### config.mk
export PLATFORM = ihp-sg13g2
export DESIGN_NAME = nap_alarm_scheduler
export DESIGN_NICKNAME = d
export VERILOG_FILES = /design/src/rtl/nap_alarm_scheduler_pkg.sv /design/src/rtl/nap_alarm_scheduler_bcd_digit_add.sv /design/src/rtl/nap_alarm_scheduler.sv
export SDC_FILE = /design/constraint.sdc
export NUM_CORES = 1
export LEC_CHECK = 0
export BUFFER_PORTS_ARGS = -buffer_cell sg13g2_buf_2
export CAP_MARGIN = 20
export CORE_MARGIN = 20
export CORE_UTILIZATION = 55
export DETAILED_ROUTE_END_ITERATION = 10
export HOLD_SLACK_MARGIN = 0.05
export MAX_ROUTING_LAYER = Metal4
export PLACE_DENSITY = 0.77
export RECOVER_POWER = 50
export SLEW_MARGIN = 5
export SYNTH_ARGS = -nofsm -noshare
export SYNTH_HDL_FRONTEND = slang
export SYNTH_SLANG_ARGS = --single-unit
### constraint.sdc
create_clock -name i_clock -period 4.9 [get_ports i_clock]
set_input_delay 0.49 -clock i_clock [delete_from_list [all_inputs] [get_ports i_clock]]
set_output_delay 0.49 -clock i_clock [all_outputs]
set_load 0.01 [all_outputs]
### src/rtl/nap_alarm_scheduler_pkg.sv
// nap_alarm_scheduler_pkg
// Shared types and constants for the nap alarm scheduler.
//   - state_e       : controller states
//   - BCD_W/TIME_W  : digit and time-word widths
//   - *_LSB         : bit offsets of each BCD digit inside a time word
//   - MOD_*         : per-digit moduli (decimal, sexagesimal, hour pair)
//   - hour_to_bcd   : binary hour 0..23 -> two BCD digits
package nap_alarm_scheduler_pkg;

  localparam int BCD_W  = 4;
  localparam int TIME_W = 24;

  // Digit layout {h10,h1,m10,m1,s10,s1}
  localparam int S1_LSB  = 0;
  localparam int S10_LSB = 4;
  localparam int M1_LSB  = 8;
  localparam int M10_LSB = 12;
  localparam int H1_LSB  = 16;
  localparam int H10_LSB = 20;

  localparam logic [BCD_W-1:0] MOD_DEC  = 4'd10;
  localparam logic [BCD_W-1:0] MOD_SEX  = 4'd6;
  localparam logic [7:0]       MOD_HOUR = 8'd24;

  // ADD walks steps 0..STEP_LAST; the last step is the hour pair
  localparam logic [2:0] STEP_LAST = 3'd4;

  typedef enum logic [1:0] {
    ST_IDLE  = 2'd0,
    ST_ADD   = 2'd1,
    ST_ARMED = 2'd2,
    ST_RING  = 2'd3
  } state_e;

  // Valid only for 0..29, which covers every reduced hour from BCD inputs.
  function automatic logic [7:0] hour_to_bcd(input logic [7:0] v);
    logic [7:0] rem;
    if (v >= 8'd20) begin
      rem = v - 8'd20;
      return {4'd2, rem[3:0]};
    end else if (v >= 8'd10) begin
      rem = v - 8'd10;
      return {4'd1, rem[3:0]};
    end else begin
      return {4'd0, v[3:0]};
    end
  endfunction

endpackage

### src/rtl/nap_alarm_scheduler_bcd_digit_add.sv
// bcd_digit_add
// Single-digit modular adder used for the seconds/minutes digits.
//   i_a, i_b  : BCD operand digits
//   i_cin     : carry in from the lower digit
//   i_mod     : digit modulus (10 or 6)
//   o_digit   : (a+b+cin) reduced once by the modulus
//   o_cout    : carry to the next digit
module bcd_digit_add
  import nap_alarm_scheduler_pkg::*;
(
  input  logic [BCD_W-1:0] i_a,
  input  logic [BCD_W-1:0] i_b,
  input  logic             i_cin,
  input  logic [BCD_W-1:0] i_mod,
  output logic [BCD_W-1:0] o_digit,
  output logic             o_cout
);

  logic [BCD_W:0] w_sum;
  logic [BCD_W:0] w_diff;

  assign w_sum   = {1'b0, i_a} + {1'b0, i_b} + {{BCD_W{1'b0}}, i_cin};
  assign w_diff  = w_sum - {1'b0, i_mod};
  assign o_cout  = (w_sum >= {1'b0, i_mod});
  assign o_digit = o_cout ? w_diff[BCD_W-1:0] : w_sum[BCD_W-1:0];

endmodule

### src/rtl/nap_alarm_scheduler.sv
// nap_alarm_scheduler
// Turns a BCD nap duration into an absolute wake-up time (one digit per
// cycle), waits for the live clock to reach it, rings for RING_LEN cycles,
// and supports snooze and cancel.
//   i_clock, i_reset : clock, synchronous active-high reset
//   i_start          : schedule i_cur_time + i_offset (IDLE/ARMED only)
//   i_cancel         : return to IDLE from anywhere; target is held
//   i_snooze         : while ringing, schedule i_cur_time + SNOOZE_MIN min
//   i_cur_time       : live time {h10,h1,m10,m1,s10,s1}, BCD
//   i_offset         : nap duration, same layout
//   o_target         : wake-up time (partial while busy)
//   o_busy/o_armed/o_alarm : state ADD / ARMED / RING
module nap_alarm_scheduler
  import nap_alarm_scheduler_pkg::*;
#(
  parameter int RING_LEN   = 16,
  parameter int SNOOZE_MIN = 5
) (
  input  logic              i_clock,
  input  logic              i_reset,
  input  logic              i_start,
  input  logic              i_cancel,
  input  logic              i_snooze,
  input  logic [TIME_W-1:0] i_cur_time,
  input  logic [TIME_W-1:0] i_offset,
  output logic [TIME_W-1:0] o_target,
  output logic              o_busy,
  output logic              o_armed,
  output logic              o_alarm
);

  localparam int CNT_W = (RING_LEN > 1) ? $clog2(RING_LEN) : 1;
  localparam logic [CNT_W-1:0]  RING_LAST = CNT_W'(RING_LEN - 1);
  localparam logic [TIME_W-1:0] SNOOZE_ADDEND = {12'd0, 4'(SNOOZE_MIN), 8'd0};

  state_e            r_state;
  state_e            w_state_nxt;
  logic [TIME_W-1:0] r_base;
  logic [TIME_W-1:0] r_addend;
  logic [TIME_W-1:0] r_target;
  logic              r_carry;
  logic [2:0]        r_step;
  logic [CNT_W-1:0]  r_ring_cnt;

  logic              w_load_start;
  logic              w_load_snooze;
  logic              w_match;
  logic [BCD_W-1:0]  w_a;
  logic [BCD_W-1:0]  w_b;
  logic [BCD_W-1:0]  w_mod;
  logic [BCD_W-1:0]  w_digit;
  logic              w_cout;
  logic [7:0]        w_hour_sum;
  logic [7:0]        w_hour_red;
  logic [7:0]        w_hour_bcd;

  assign w_match = (i_cur_time == r_target);

  // ---------------- FSM ----------------
  always_ff @(posedge i_clock) begin
    if (i_reset) r_state <= ST_IDLE;
    else         r_state <= w_state_nxt;
  end

  always_comb begin
    w_state_nxt   = r_state;
    w_load_start  = 1'b0;
    w_load_snooze = 1'b0;
    case (r_state)
      ST_IDLE: begin
        if (i_start) begin
          w_state_nxt  = ST_ADD;
          w_load_start = 1'b1;
        end
      end
      ST_ADD: begin
        if (r_step == STEP_LAST) w_state_nxt = ST_ARMED;
      end
      ST_ARMED: begin
        // a re-schedule beats a match seen in the same cycle
        if (i_start) begin
          w_state_nxt  = ST_ADD;
          w_load_start = 1'b1;
        end else if (w_match) begin
          w_state_nxt = ST_RING;
        end
      end
      ST_RING: begin
        if (i_snooze) begin
          w_state_nxt   = ST_ADD;
          w_load_snooze = 1'b1;
        end else if (r_ring_cnt == RING_LAST) begin
          w_state_nxt = ST_IDLE;
        end
      end
      default: w_state_nxt = ST_IDLE;
    endcase
    if (i_cancel) begin
      w_state_nxt   = ST_IDLE;
      w_load_start  = 1'b0;
      w_load_snooze = 1'b0;
    end
  end

  // ---------------- digit adder ----------------
  always_comb begin
    w_a   = '0;
    w_b   = '0;
    w_mod = MOD_DEC;
    case (r_step)
      3'd0: begin
        w_a = r_base[S1_LSB +: BCD_W];  w_b = r_addend[S1_LSB +: BCD_W];  w_mod = MOD_DEC;
      end
      3'd1: begin
        w_a = r_base[S10_LSB +: BCD_W]; w_b = r_addend[S10_LSB +: BCD_W]; w_mod = MOD_SEX;
      end
      3'd2: begin
        w_a = r_base[M1_LSB +: BCD_W];  w_b = r_addend[M1_LSB +: BCD_W];  w_mod = MOD_DEC;
      end
      3'd3: begin
        w_a = r_base[M10_LSB +: BCD_W]; w_b = r_addend[M10_LSB +: BCD_W]; w_mod = MOD_SEX;
      end
      default: begin
        w_a   = '0;
        w_b   = '0;
        w_mod = MOD_DEC;
      end
    endcase
  end

  bcd_digit_add u_digit_add (
    .i_a     (w_a),
    .i_b     (w_b),
    .i_cin   (r_carry),
    .i_mod   (w_mod),
    .o_digit (w_digit),
    .o_cout  (w_cout)
  );

  // Hours are added as a binary pair so the 24 wrap is one compare; the
  // final carry out of the hours is simply dropped (next-day wrap).
  always_comb begin
    w_hour_sum = 8'(r_base[H10_LSB +: BCD_W]) * 8'd10 + 8'(r_base[H1_LSB +: BCD_W])
               + 8'(r_addend[H10_LSB +: BCD_W]) * 8'd10 + 8'(r_addend[H1_LSB +: BCD_W])
               + 8'(r_carry);
    w_hour_red = (w_hour_sum >= MOD_HOUR) ? (w_hour_sum - MOD_HOUR) : w_hour_sum;
    w_hour_bcd = hour_to_bcd(w_hour_red);
  end

  // ---------------- datapath ----------------
  always_ff @(posedge i_clock) begin
    if (i_reset) begin
      r_base     <= '0;
      r_addend   <= '0;
      r_target   <= '0;
      r_carry    <= 1'b0;
      r_step     <= '0;
      r_ring_cnt <= '0;
    end else begin
      r_ring_cnt <= (r_state == ST_RING) ? (r_ring_cnt + CNT_W'(1)) : '0;
      if (w_load_start || w_load_snooze) begin
        // operands are frozen here so later input changes cannot disturb the sum
        r_base   <= i_cur_time;
        r_addend <= w_load_snooze ? SNOOZE_ADDEND : i_offset;
        r_carry  <= 1'b0;
        r_step   <= '0;
      end else if (r_state == ST_ADD && !i_cancel) begin
        case (r_step)
          3'd0:    r_target[S1_LSB  +: BCD_W] <= w_digit;
          3'd1:    r_target[S10_LSB +: BCD_W] <= w_digit;
          3'd2:    r_target[M1_LSB  +: BCD_W] <= w_digit;
          3'd3:    r_target[M10_LSB +: BCD_W] <= w_digit;
          default: r_target[H1_LSB +: 2*BCD_W] <= w_hour_bcd;
        endcase
        r_carry <= w_cout;
        r_step  <= r_step + 3'd1;
      end
    end
  end

  assign o_target = r_target;
  assign o_busy   = (r_state == ST_ADD);
  assign o_armed  = (r_state == ST_ARMED);
  assign o_alarm  = (r_state == ST_RING);

endmodule

==> summary.md, run 1 <==
| Metric | Value |
|---|---|
| Clk_skew | between 0.004 and 0.005 ns |
| Synth area leaders | dfrbpq_1, nand2_1, a21oi_1 |
| Yosys top cell area share | about two fifths |
| Arr. time, crit path | between 2 and 3 ns |
| Starting density of the core | 56.6% |
| Critical-path top delay cell | or4_1 |
| Status | finished with violations |
| Input/output buffers | 77 |
| Slew HR | ~75% |
| RSZ-0062 raised after global routing | false |
| Antenna diode count | 0 |
| Crit path cell chain | buf_1, xnor2_1, xnor2_1, xnor2_1, xnor2_1, buf_1, nand2_1, nand3_1, nand4_1, and2_1, or4_1, o21ai_1, o21ai_1, a221oi_1 |
| FF+latch area | 3920 um2 |
| Yosys top cell by area | dfrbpq_1 |
| Worst hold path class | reg2reg |
| Number of max-fanout violations in the final report | 1 |
| Area grow syn2layout | 12.4% |
| Max FO, Critical Path | 8 |
| Worst IR Drop VDD | 0.00698 V |
| Slew @ Worst Pin | around 0.63 ns |
| Synth unique cells | 36 |
| Starting DRT DRC Count | 210 |
| WP buf/inv | 2 |
| Critical path's top delay family | XOR/XNOR gates |
| CP endpoint kind | flip-flop |
| # rows | 35 |
| Share of layout cells above drive strength 1 | under 10% |
| Final setup fails | 0 |
| Nets | roughly 920 |
| Post-cts sizing count | 0 |
| Fin area | roughly 11000 um2 |
| CTS buffer count | 17 |
| Final wirelength | a little over 20000 um |
| Leak Pwr | 453 nW |
| Max-cap violations | 0 |
| Tapcells | 0 |
| Die Y | ~180 um |
| DR vias/cell | just under 6 |
| CTS tree | built |
| Initial antenna violation count | 0 |
| Skew-Pair Late Insertion Delay | 0.33 ns |
| CP peak stage delay | roughly 0.3 ns |
| Post-synthesis cell count | 701 |
| Register area share after synthesis | between 30% and 40% |
| Peak Freq | between 300 and 400 MHz |
| Failing checks | max-fanout violations |
| Hold buffers post-CTS | 0 |
| Final hold vios | 0 |
| Number of global-route vias before repair | roughly 5100 |
| GP Congestion | about 0.7 |
| WS Path Type | reg2reg |
| Post-CTS Setup Bufs | 0 |
| DP HPWL | 16600 um |
| Core footprint | between 15000 and 20000 um2 |
| Post-route ant nets | 0 |
| Vias | about 5100 |
| Final Cycle Share | between 50% and 60% |
| Type of origin of the critical path | flip-flop |
| Dominant cell type by count on the critical path | xnor2_1 |
| Largest net degree at the start of global routing | 17 |
| Synthesized area | around 10000 um2 |
| Placed cell areas | ~11000 um2 |
| Die X | 176 um |
| First-pass GRT wire length | about 32000 um |
| Worst-path clk slew | ~0.03 ns |
| Die Area | about 31000 um2 |
| Pwr Density | between 100 and 150 nW/um2 |
| Slew Limit Fails | 0 |
| Fin crit period | 2.63 ns |
| Synth Flop Type | dfrbpq_1 |
| Aggregate global routing overflow | 0 |
| GRT Total Usage | about 12% |
| Fillers | about 970 |
| Ports | 80 |
| DRT Pass-1 Iters | 5 |
| Clock buffer depth | 2 |
| Syn. warnings | 1 |
| Syn avg cell area | about 15 um2 |
| WL/cell | between 20 and 25 um |
| Setup TNS | 0 ns |
| Max H-tree Level | 4 |
| Area of the multi-input gates | between 5000 and 6000 um2 |
| Root Buffer | buf_4 |
| Clock Sink Count | 80 |
| Residual DRC | 0 |
| Crit path required time | 5.09 ns |
| FF+latch count, synth | 80 |
==> path summary, 6_finish.rpt <==
check	startpoint	end	slack [ns]	cells after the start
worst max register to register	r_addend[21]$_SDFFE_PP0P_	o_target[17]$_SDFFE_PP0P_	2.27	14
worst min register to register	r_base[12]$_SDFFE_PP0P_	r_base[12]$_SDFFE_PP0P_	0.30	2
worst max-delay path	r_addend[21]$_SDFFE_PP0P_	o_target[17]$_SDFFE_PP0P_	2.27	14
worst min-delay path	r_base[12]$_SDFFE_PP0P_	r_base[12]$_SDFFE_PP0P_	0.30	2
==> cells by family (layout without fill, tap and decap cells) <==
family | Yosys count | in the layout | synth area share [%]
muxes | 12 | 12 | 3.71
and+or+nand+nor | 296 | 296 | 23.8
xor gates and xnor gates | 73 | 73 | 10.4
other | 2 | 82 | 0.143
AOI/OAI and AO/OA | 173 | 173 | 16.2
DFF | 80 | 80 | 38.5
buffers and inverters | 65 | 148 | 7.19
==> metal layers <==
metal	up-vias	global-route usage (%)	routed length [um]
Metal5	-	-	0
Metal4	0	0	744
Metal3	145	13.3	8440
Metal2	2288	23.7	11000
Metal1	2686	-	-
==> layout make-up <==
| cell class | instances | area share [%] |
|---|---|---|
| multi-input combinational | 554 | 48.2 |
| sequential | 80 | 34.3 |
| timing repair buffer | 119 | 8.38 |
| tie | 82 | 5.20 |
| clock buffer | 17 | 3.43 |
| inverter | 12 | 0.571 |
==> per-stage QoR <==
stage	cells	total power (W)	hold slack [ns]	worst slack [ns]	utilization, %
after floorplan	781	0.00111	0.268	2.79	-
after global placement	847	0.00115	0.284	2.44	61.7
after detailed placement	847	0.00115	0.291	2.34	61.7
after CTS	864	0.00157	0.299	2.31	63.9
after global routing	864	0.00162	0.298	2.04	63.6
final	864	0.00157	0.299	2.27	63.6
==> flip-flops by register name, summed over array words and instances (netlist names) <==
register	count
r_addend	24
r_base	24
o_target	22
r_ring_cnt	4
r_step	3
r_state	2
r_carry	1
==> cell usage after synthesis, types with 7 or more instances <==
master,n
dfrbpq_1,80
a22oi_1,11
nor2b_1,8
inv_1,12
nand4_1,7
a21o_1,9
and2_1,21
a21oi_1,92
nand2b_1,15
xor2_1,30
xnor2_1,43
mux4_1,8
buf_8,13
buf_1,31
nand3_1,12
nand2_1,135
o21ai_1,56
nor3_1,20
nor4_1,9
nor2_1,51
==> power by group <==
group          internal (W)  switching (W)
Sequential         0.000908      0.0000105
Clock              0.000246       0.000170
Combinational     0.0000912       0.000141
Total               0.00124       0.000321
==> worst reg2reg max path, stage delays in order (launching register included) <==
cell      delay [ns]
dfrbpq_1        0.21
buf_1           0.19
xnor2_1         0.14
xnor2_1         0.23
xnor2_1         0.18
xnor2_1         0.22
buf_1           0.19
nand2_1         0.10
nand3_1         0.07
nand4_1         0.15
and2_1          0.12
or4_1           0.30
o21ai_1         0.15
o21ai_1         0.08
a221oi_1        0.14
==> cells in the final DEF (no fill, tap or decap), types with 15 or more instances in the layout <==
cell type / instances
xor2_1: 30
o21ai_1: 56
and2_1: 21
dfrbpq_1: 80
buf_1: 67
nand2b_1: 15
buf_2: 52
nor3_1: 20
tiehi: 80
nand2_1: 136
xnor2_1: 43
buf_8: 16
nor2_1: 51
a21oi_1: 92
Power figures use the tool's default switching activity.
==> run 2, diff against run 1 <==
Settings changed: ABC_AREA set to 1, CORE_UTILIZATION 55 to 53, PLACE_DENSITY 0.77 to 0.79.
Clock period 4.9 ns to 2.4 ns, I/O delays scaled along.
==> summary.md, run 2 <==
| Metric | Value |
|---|---|
| Synthesized area | 8980 um2 (-12%) |
| Share of layout cells above drive strength 1 | 15.4% (+6.9 points) |
| Final wirelength | 19100 um (-5.2%) |
| Largest net degree at the start of global routing | 17 (unchanged) |
| CTS tree | built |
| Worst-path clk slew | 0.03 ns (about the same) |
| Initial antenna violation count | 0 (unchanged) |
| Seq pwr share | 58.1% (-0.5 points) |
| Starting DRT DRC Count | 267 (+27%) |
| Final hold vios | 0 (unchanged) |
| Max H-tree Level | 4 (unchanged) |
| Fin area | 10700 um2 (-6.1%) |
| DRT Pass-1 Iters | 4 (-1) |
| Min-Delay Endpoint | r_addend[4]$_SDFFE_PP0P_ |
| Yosys top cell by area | dfrbpq_1 |
| Fin crit period | 2.29 ns (-0.343 ns) |
| Aggregate global routing overflow | 0 (unchanged) |
| WHS | 0.0773 ns (-0.222 ns) |
| WL/cell | 22.8 um (-2.3%) |
| Clock Sink Count | 80 (unchanged) |
| Pwr Density | 304 nW/um2 (+120%) |
| Syn avg cell area | 14.2 um2 (-1.9%) |
| Leak Pwr | 394 nW (-13%) |
| Commonest cells in the netlist | dfrbpq_1, nor2_1, nand2_1, inv_1, a21oi_1 |
| Slew Limit Fails | 0 (unchanged) |
| Clock power share | 26.0% (-0.6 points) |
| Final setup fails | 0 (unchanged) |
| Sw Pwr | 0.000690 W (+110%) |
| Status | finished with violations |
| WS Path Type | reg2reg |
| R2R Setup Slk | 0.11 ns (-2.16 ns) |
| Post-route ant nets | 0 (unchanged) |
| Vias | 4795 (-6.3%) |
| Crit path required time | 2.60 ns (-2.49 ns) |
| Comb pwr share | 15.9% (+1.1 points) |
| FF+latch area | 3940 um2 (+0.51%) |
| CP endpoint kind | flip-flop |
| Post-synthesis cell count | 631 (-10%) |
| Sw frac | 21.1% (+0.61 points) |
| Fin util | 66.4% (+2.8 points) |
| GRT Total Usage | 12.3% (-0.17 points) |
| Pre-CTS setup slack | 0.0645 ns (-2.27 ns) |
| Arr. time, crit path | 2.49 ns (-0.33 ns) |
| Yosys top cell area share | 43.6% (+5.1 points) |
| Synth area leaders | dfrbpq_1, a21oi_1, nor2_1 |
| Nets | 893 (-2.8%) |
| Die X | 170 um (-3.3%) |
| Tapcells | 0 (unchanged) |
| Core footprint | 16200 um2 (-10%) |
| Worst IR Drop VDD | 0.00421 V (-40%) |
| Area grow syn2layout | 19.6% |
| Skew-Pair Late Insertion Delay | 0.34 ns (about the same) |
| Fillers | 818 (-15%) |
| FF+latch count, synth | 80 (unchanged) |
| Root Buffer | buf_4 |
| Die Y | 170 um (-3.3%) |
| Int Pwr | 0.00258 W (+110%) |
| Placed cell areas | 10100 um2 (-9.1%) |
| Final Cycle Share | 95.5% (+42 points) |
| Most common cell after layout, fill and taps aside | buf_1 |
| Most common cell in the synthesized netlist | dfrbpq_1 |
| Die Area | 29000 um2 (-6.5%) |
| Number of global-route vias before repair | 4533 (-11%) |
| DP HPWL | 15300 um (-7.8%) |
| Max-cap violations | 0 (unchanged) |
| Worst r2r src | r_step[0]$_SDFFE_PP0P_ |
| Failing checks | max-fanout violations |
| Area of the multi-input gates | 4270 um2 (-22%) |
| Register area share after synthesis | 43.6% (+5.1 points) |
| Clk_skew | 0.00773 ns (+0.00314 ns) |
| Final worst slack | 0.108 ns (-2.16 ns) |
| Peak Freq | 436 MHz (+15%) |
| Input/output buffers | 77 (unchanged) |
| Max FO, Critical Path | 8 (unchanged) |
| Number of max-fanout violations in the final report | 1 (unchanged) |
| RSZ-0062 raised after global routing | true |
| Worst r2r path cells | 21 (+7) |
| Hold Startpoint | i_reset |
| Worst hold path class | in2reg |
| Slew @ Worst Pin | 0.582 ns (-0.0479 ns) |
| # rows | 33 (-5.7%) |
| DR vias/cell | 5.72 (-3.4%) |
| Slew HR | 76.8% (+1.9 points) |
| Type of origin of the critical path | flip-flop |
| GP Congestion | 0.676 (-3.5%) |
| Antenna diode count | 0 (unchanged) |
| Synth unique cells | 36 (unchanged) |
| Setup TNS | 0 ns (unchanged) |
| Ports | 80 (unchanged) |
| Hold depth | 2 (unchanged) |
| Most frequent cells in the layout | buf_1, tiehi, dfrbpq_1, nor2_1 |
| Synth Flop Type | dfrbpq_1 |
| Starting density of the core | 55.6% (-1.1 points) |
| Residual DRC | 0 (unchanged) |
| CTS buffer count | 17 (unchanged) |
| R2R Path End | o_target[2]$_SDFFE_PP0P_ |
| Syn. warnings | 1 (unchanged) |
| First-pass GRT wire length | 28900 um (-11%) |
| Clock buffer depth | 2 (unchanged) |
[run 2: cell types whose count changed after synthesis, moves of 8 or more]
cell     change
buf_1       -10
inv_1       +54
xnor2_1     -15
nand2_1     -68
xor2_1      -12
nand2_2     +21
a21oi_1     -27
mux4_1       -8
a22oi_1     +25
nor2_1      +18
and2_1      -17
[run 2: critical path, cell delays in order, from the launching register on]
cell and delay [ns]:
dfrbpq_2 0.21, inv_2 0.05, nor2_2 0.09, inv_4 0.05, nor2_2 0.14, a22oi_1 0.09, and2_1 0.12, xnor2_1 0.13
nor2_1 0.06, nor2_1 0.09, inv_1 0.06, a21oi_2 0.10, xor2_1 0.20, xnor2_1 0.15, nand2_1 0.07, o21ai_1 0.08
nand2_2 0.09, nand2b_2 0.07, nand2_1 0.07, o21ai_1 0.05, buf_2 0.12, a21oi_1 0.07
[run 2: power groups by stage]
stage | combinational [W] | clock (W) | sequential (W)
2_1_floorplan | 0.000356 | 0 | 0.00190
3_3_place_gp | 0.000429 | 0 | 0.00191
3_5_place_dp | 0.000455 | 0 | 0.00191
4_1_cts | 0.000459 | 0.000865 | 0.00190
5_1_grt | 0.000573 | 0.000906 | 0.00190
6_report | 0.000520 | 0.000851 | 0.00190
[run 2: worst max path at each step]
stage	slack (ns)	to	cells after the start	startpoint
CTS	0.04	o_target[2]$_SDFFE_PP0P_	20	r_step[0]$_SDFFE_PP0P_
finish	0.11	o_target[2]$_SDFFE_PP0P_	21	r_step[0]$_SDFFE_PP0P_
global placement	0.22	o_target[10]$_SDFFE_PP0P_	16	r_step[1]$_SDFFE_PP0P_
global route	-0.07	o_target[18]$_SDFFE_PP0P_	22	r_base[20]$_SDFFE_PP0P_
floorplan	0.44	o_target[17]$_SDFFE_PP0P_	22	r_addend[21]$_SDFFE_PP0P_
detailed placement	0.06	o_target[6]$_SDFFE_PP0P_	20	r_step[0]$_SDFFE_PP0P_
[run 2: logic make-up (layout without fill, tap and decap cells)]
family / after synthesis / in the layout / share of synthesized area (%)
simple gates: 237 / 237 / 22.4
compound gates: 163 / 163 / 17.5
buf+inv: 103 / 230 / 8.87
flops: 80 / 80 / 43.6
xor+xnor: 46 / 46 / 7.43
other cells: 2 / 82 / 0.162
[run 2: cell type report]
class / instances / share of cell area [%]
multi-input cells: 446 / 39.8
tie cells: 82 / 5.54
inverters: 72 / 3.84
repair buffers: 141 / 10.5
clock buffers: 17 / 3.65
flip-flops and latches: 80 / 36.7
[run 2: repair_timing]
item                                    in CTS  in global routing
resized for setup                            0                 18
setup buffers                                0                 34
hold endpoints to repair                     2                  0
endpoints found under the setup margin       0                 16
hold buffers                                 1                  0
[run 2: per-layer routing]
| metal | global-route usage [%] | routed length [um] |
|---|---|---|
| Metal2 | 24.7 | 11100 |
| Metal3 | 12.0 | 7080 |
| Metal4 | 0.111 | 1000 |
| Metal5 | - | 0 |
[run 2: stage by stage]
stage | power, W | cells
floorplan | 0.00226 | 711
global placement | 0.00234 | 786
detailed placement | 0.00237 | 786
CTS | 0.00322 | 804
global route | 0.00338 | 838
finish | 0.00327 | 838
==> run 3, diff against run 2 <==
--- a/config.mk
+++ b/config.mk
@@ -6,9 +6,8 @@
 export NUM_CORES = 1
 export LEC_CHECK = 0
-export ABC_AREA = 1
 export BUFFER_PORTS_ARGS = -buffer_cell sg13g2_buf_2
 export CAP_MARGIN = 20
 export CORE_MARGIN = 20
-export CORE_UTILIZATION = 53
+export CORE_UTILIZATION = 54
 export DETAILED_ROUTE_END_ITERATION = 10
 export HOLD_SLACK_MARGIN = 0.05
==> constraint.sdc (replaced) <==
create_clock -name i_clock -period 2.4 [get_ports i_clock]
set_input_delay 0.24 -clock i_clock [delete_from_list [all_inputs] [get_ports i_clock]]
set_output_delay 0.24 -clock i_clock [all_outputs]
set_load 0.02 [all_outputs]
==> summary.md, run 3 (synthesis results as in run 1) <==
| Metric | Value |
|---|---|
| Status | finished with violations |
| Failing checks | max-fanout violations |
| Area of the multi-input gates | 5510 um2 (+29%) |
| Final wirelength | 21300 um (+11%) |
| Max-cap violations | 0 (unchanged) |
| WL/cell | 24.0 um (+5.1%) |
| Die Y | 177 um (+4.2%) |
| Die Area | 31400 um2 (+8.5%) |
| Leak Pwr | 452 nW (+15%) |
| Arr. time, crit path | 2.50 ns (about the same) |
| Starting DRT DRC Count | 346 (+30%) |
| Core footprint | 18100 um2 (+12%) |
| Max layer used | Metal4 |
| CTS buffer count | 17 (unchanged) |
| Final Cycle Share | 96.1% (+0.59 points) |
| Share of layout cells above drive strength 1 | 9.79% (-5.6 points) |
| Worst hold path class | in2reg |
| Final hold vios | 0 (unchanged) |
| Clock buffer depth | 2 (unchanged) |
| Slew Limit Fails | 0 (unchanged) |
| FF+latch area | 3930 um2 (-0.32%) |
| Clk_skew | 0.00604 ns (-0.00170 ns) |
| CP endpoint kind | flip-flop |
| Number of global-route vias before repair | 5200 (+15%) |
| Tapcells | 0 (unchanged) |
| Nets | 944 (+5.7%) |
| Metal3 wire len | 8180 um (+16%) |
| Antenna diode count | 0 (unchanged) |
| Aggregate global routing overflow | 0 (unchanged) |
| Largest net degree at the start of global routing | 17 (unchanged) |
| Metal2 wire length | 11800 um (+6.7%) |
| DP HPWL | 17500 um (+14%) |
| Routed Metal4 length | 1350 um (+35%) |
| Ports | 80 (unchanged) |
| Starting density of the core | 56.2% (+0.65 points) |
| Fin util | 64.4% (-2.0 points) |
| DR vias/cell | 6.06 (+5.8%) |
| Root Buffer | buf_4 |
| Fin area | 11700 um2 (+8.6%) |
| Type of origin of the critical path | flip-flop |
| GP Congestion | 0.619 (-8.5%) |
| Final worst slack | 0.0939 ns (-0.0140 ns) |
| Skew-Pair Late Insertion Delay | 0.33 ns (about the same) |
| Vias | 5384 (+12%) |
| Critical path's top delay family | compound AO/OA/AOI/OAI gates |
| Placed cell areas | 11200 um2 (+11%) |
| DRT Pass-1 Iters | 4 (unchanged) |
| Final setup fails | 0 (unchanged) |
| Fin cells | 889 (+6.1%) |
| Worst-path clk slew | 0.03 ns (about the same) |
| Slew HR | 68.9% (-7.9 points) |
| Input/output buffers | 77 (unchanged) |
| Fillers | 970 (+19%) |
| Fin crit period | 2.31 ns (+0.0140 ns) |
| Worst IR Drop VDD | 0.0123 V (+190%) |
| Pwr Density | 278 nW/um2 (-8.8%) |
| Area grow syn2layout | 14.6% |
| Most frequent cells in the layout | nand2_1, a21oi_1, buf_1, tiehi, dfrbpq_1 |
| Crit path cell chain | buf_2, o21ai_1, a221oi_1, xor2_1, a22oi_1, buf_1, nand2b_1, a21oi_1, a21o_1, nand2_1, a22oi_1, or2_1, o21ai_1, a221oi_1 |
| Die X | 177 um (+4.2%) |
| Placed insts | 858 (+9.2%) |
| WP buf/inv | 2 (-2) |
| # rows | 35 (+6.1%) |
| First-pass GRT wire length | 33200 um (+15%) |
| Number of max-fanout violations in the final report | 1 (unchanged) |
| CTS tree | built |
| Peak Freq | 434 MHz (-0.61%) |
| Slew @ Worst Pin | 0.780 ns (+0.198 ns) |
| Clock Sink Count | 80 (unchanged) |
| WS Path Type | reg2reg |
| Most common cell after layout, fill and taps aside | nand2_1 |
| Residual DRC | 0 (unchanged) |
| CP peak stage delay | 0.25 ns (+0.04 ns) |
| Critical-path top delay cell | a221oi_1 |
| Pre-CTS setup slack | -0.0120 ns (-0.0765 ns) |
| Max H-tree Level | 4 (unchanged) |
| Initial antenna violation count | 0 (unchanged) |
| GRT Total Usage | 12.7% (+0.48 points) |
| Crit path required time | 2.59 ns (about the same) |
| Max FO, Critical Path | 7 (-1) |
| Post-route ant nets | 0 (unchanged) |
[run 3: cell count changes in the layout (fill, tap and decap cells not counted), moves of 17 or more]
cell     delta
a21oi_1    +27
nand2_2    -25
a22oi_1    -25
inv_1      -53
nand2_1    +72
and2_1     +17
nor2_1     -17
[run 3: final timing paths]
kind / startpoint / end / slack (ns) / cells after the start
setup / recovery: r_base[20]$_SDFFE_PP0P_ / o_target[17]$_SDFFE_PP0P_ / 0.09 / 14
hold / removal: i_offset[5] / r_addend[5]$_SDFFE_PP0P_ / 0.08 / 3
setup reg to reg: r_base[20]$_SDFFE_PP0P_ / o_target[17]$_SDFFE_PP0P_ / 0.09 / 14
hold reg to reg: r_addend[2]$_SDFFE_PP0P_ / r_addend[2]$_SDFFE_PP0P_ / 0.30 / 2
[run 3: power breakdown]
| part | internal, W | switching, W |
|---|---|---|
| Sequential | 0.00185 | 0.0000248 |
| Clock | 0.000502 | 0.000344 |
| Combinational | 0.000211 | 0.000299 |
[run 3: cell type report]
cell class | instances | area share (%)
flip-flops and latches | 80 | 33.7
multi-input cells | 554 | 47.3
tie cells | 82 | 5.10
repair buffers | 144 | 10.0
inverters | 12 | 0.560
clock buffers | 17 | 3.36
[run 3: timing repair]
item,in CTS,in global routing
hold buffers,0,0
cloned,0,0
gates resized for setup,0,10
setup endpoints to repair,1,16
pin swaps,0,17
setup buffers,1,13
[run 3: per-layer routing]
layer	track usage, %	up-vias
Metal4	0.857	0
Metal2	24.5	2404
Metal5	-	-
Metal3	12.8	250
Metal1	-	2730
[run 3: metrics by stage]
step / power, W / TNS, ns / hold WS [ns]
4_1_cts: 0.00321 / 0 / 0.0632
3_3_place_gp: 0.00236 / 0 / 0.288
5_1_grt: 0.00335 / -0.0557 / 0.0584
6_report: 0.00324 / 0 / 0.0767
3_5_place_dp: 0.00237 / -0.0120 / 0.289
2_1_floorplan: 0.00228 / 0 / 0.268
[run 3: worst min-delay path, delay by kind of cell]
kind / cells / cell delay (ns)
buffers and inverters: 1 / 0.06
AND/OR/NAND/NOR: 1 / 0.03
AO/OA/AOI/OAI: 1 / 0.05
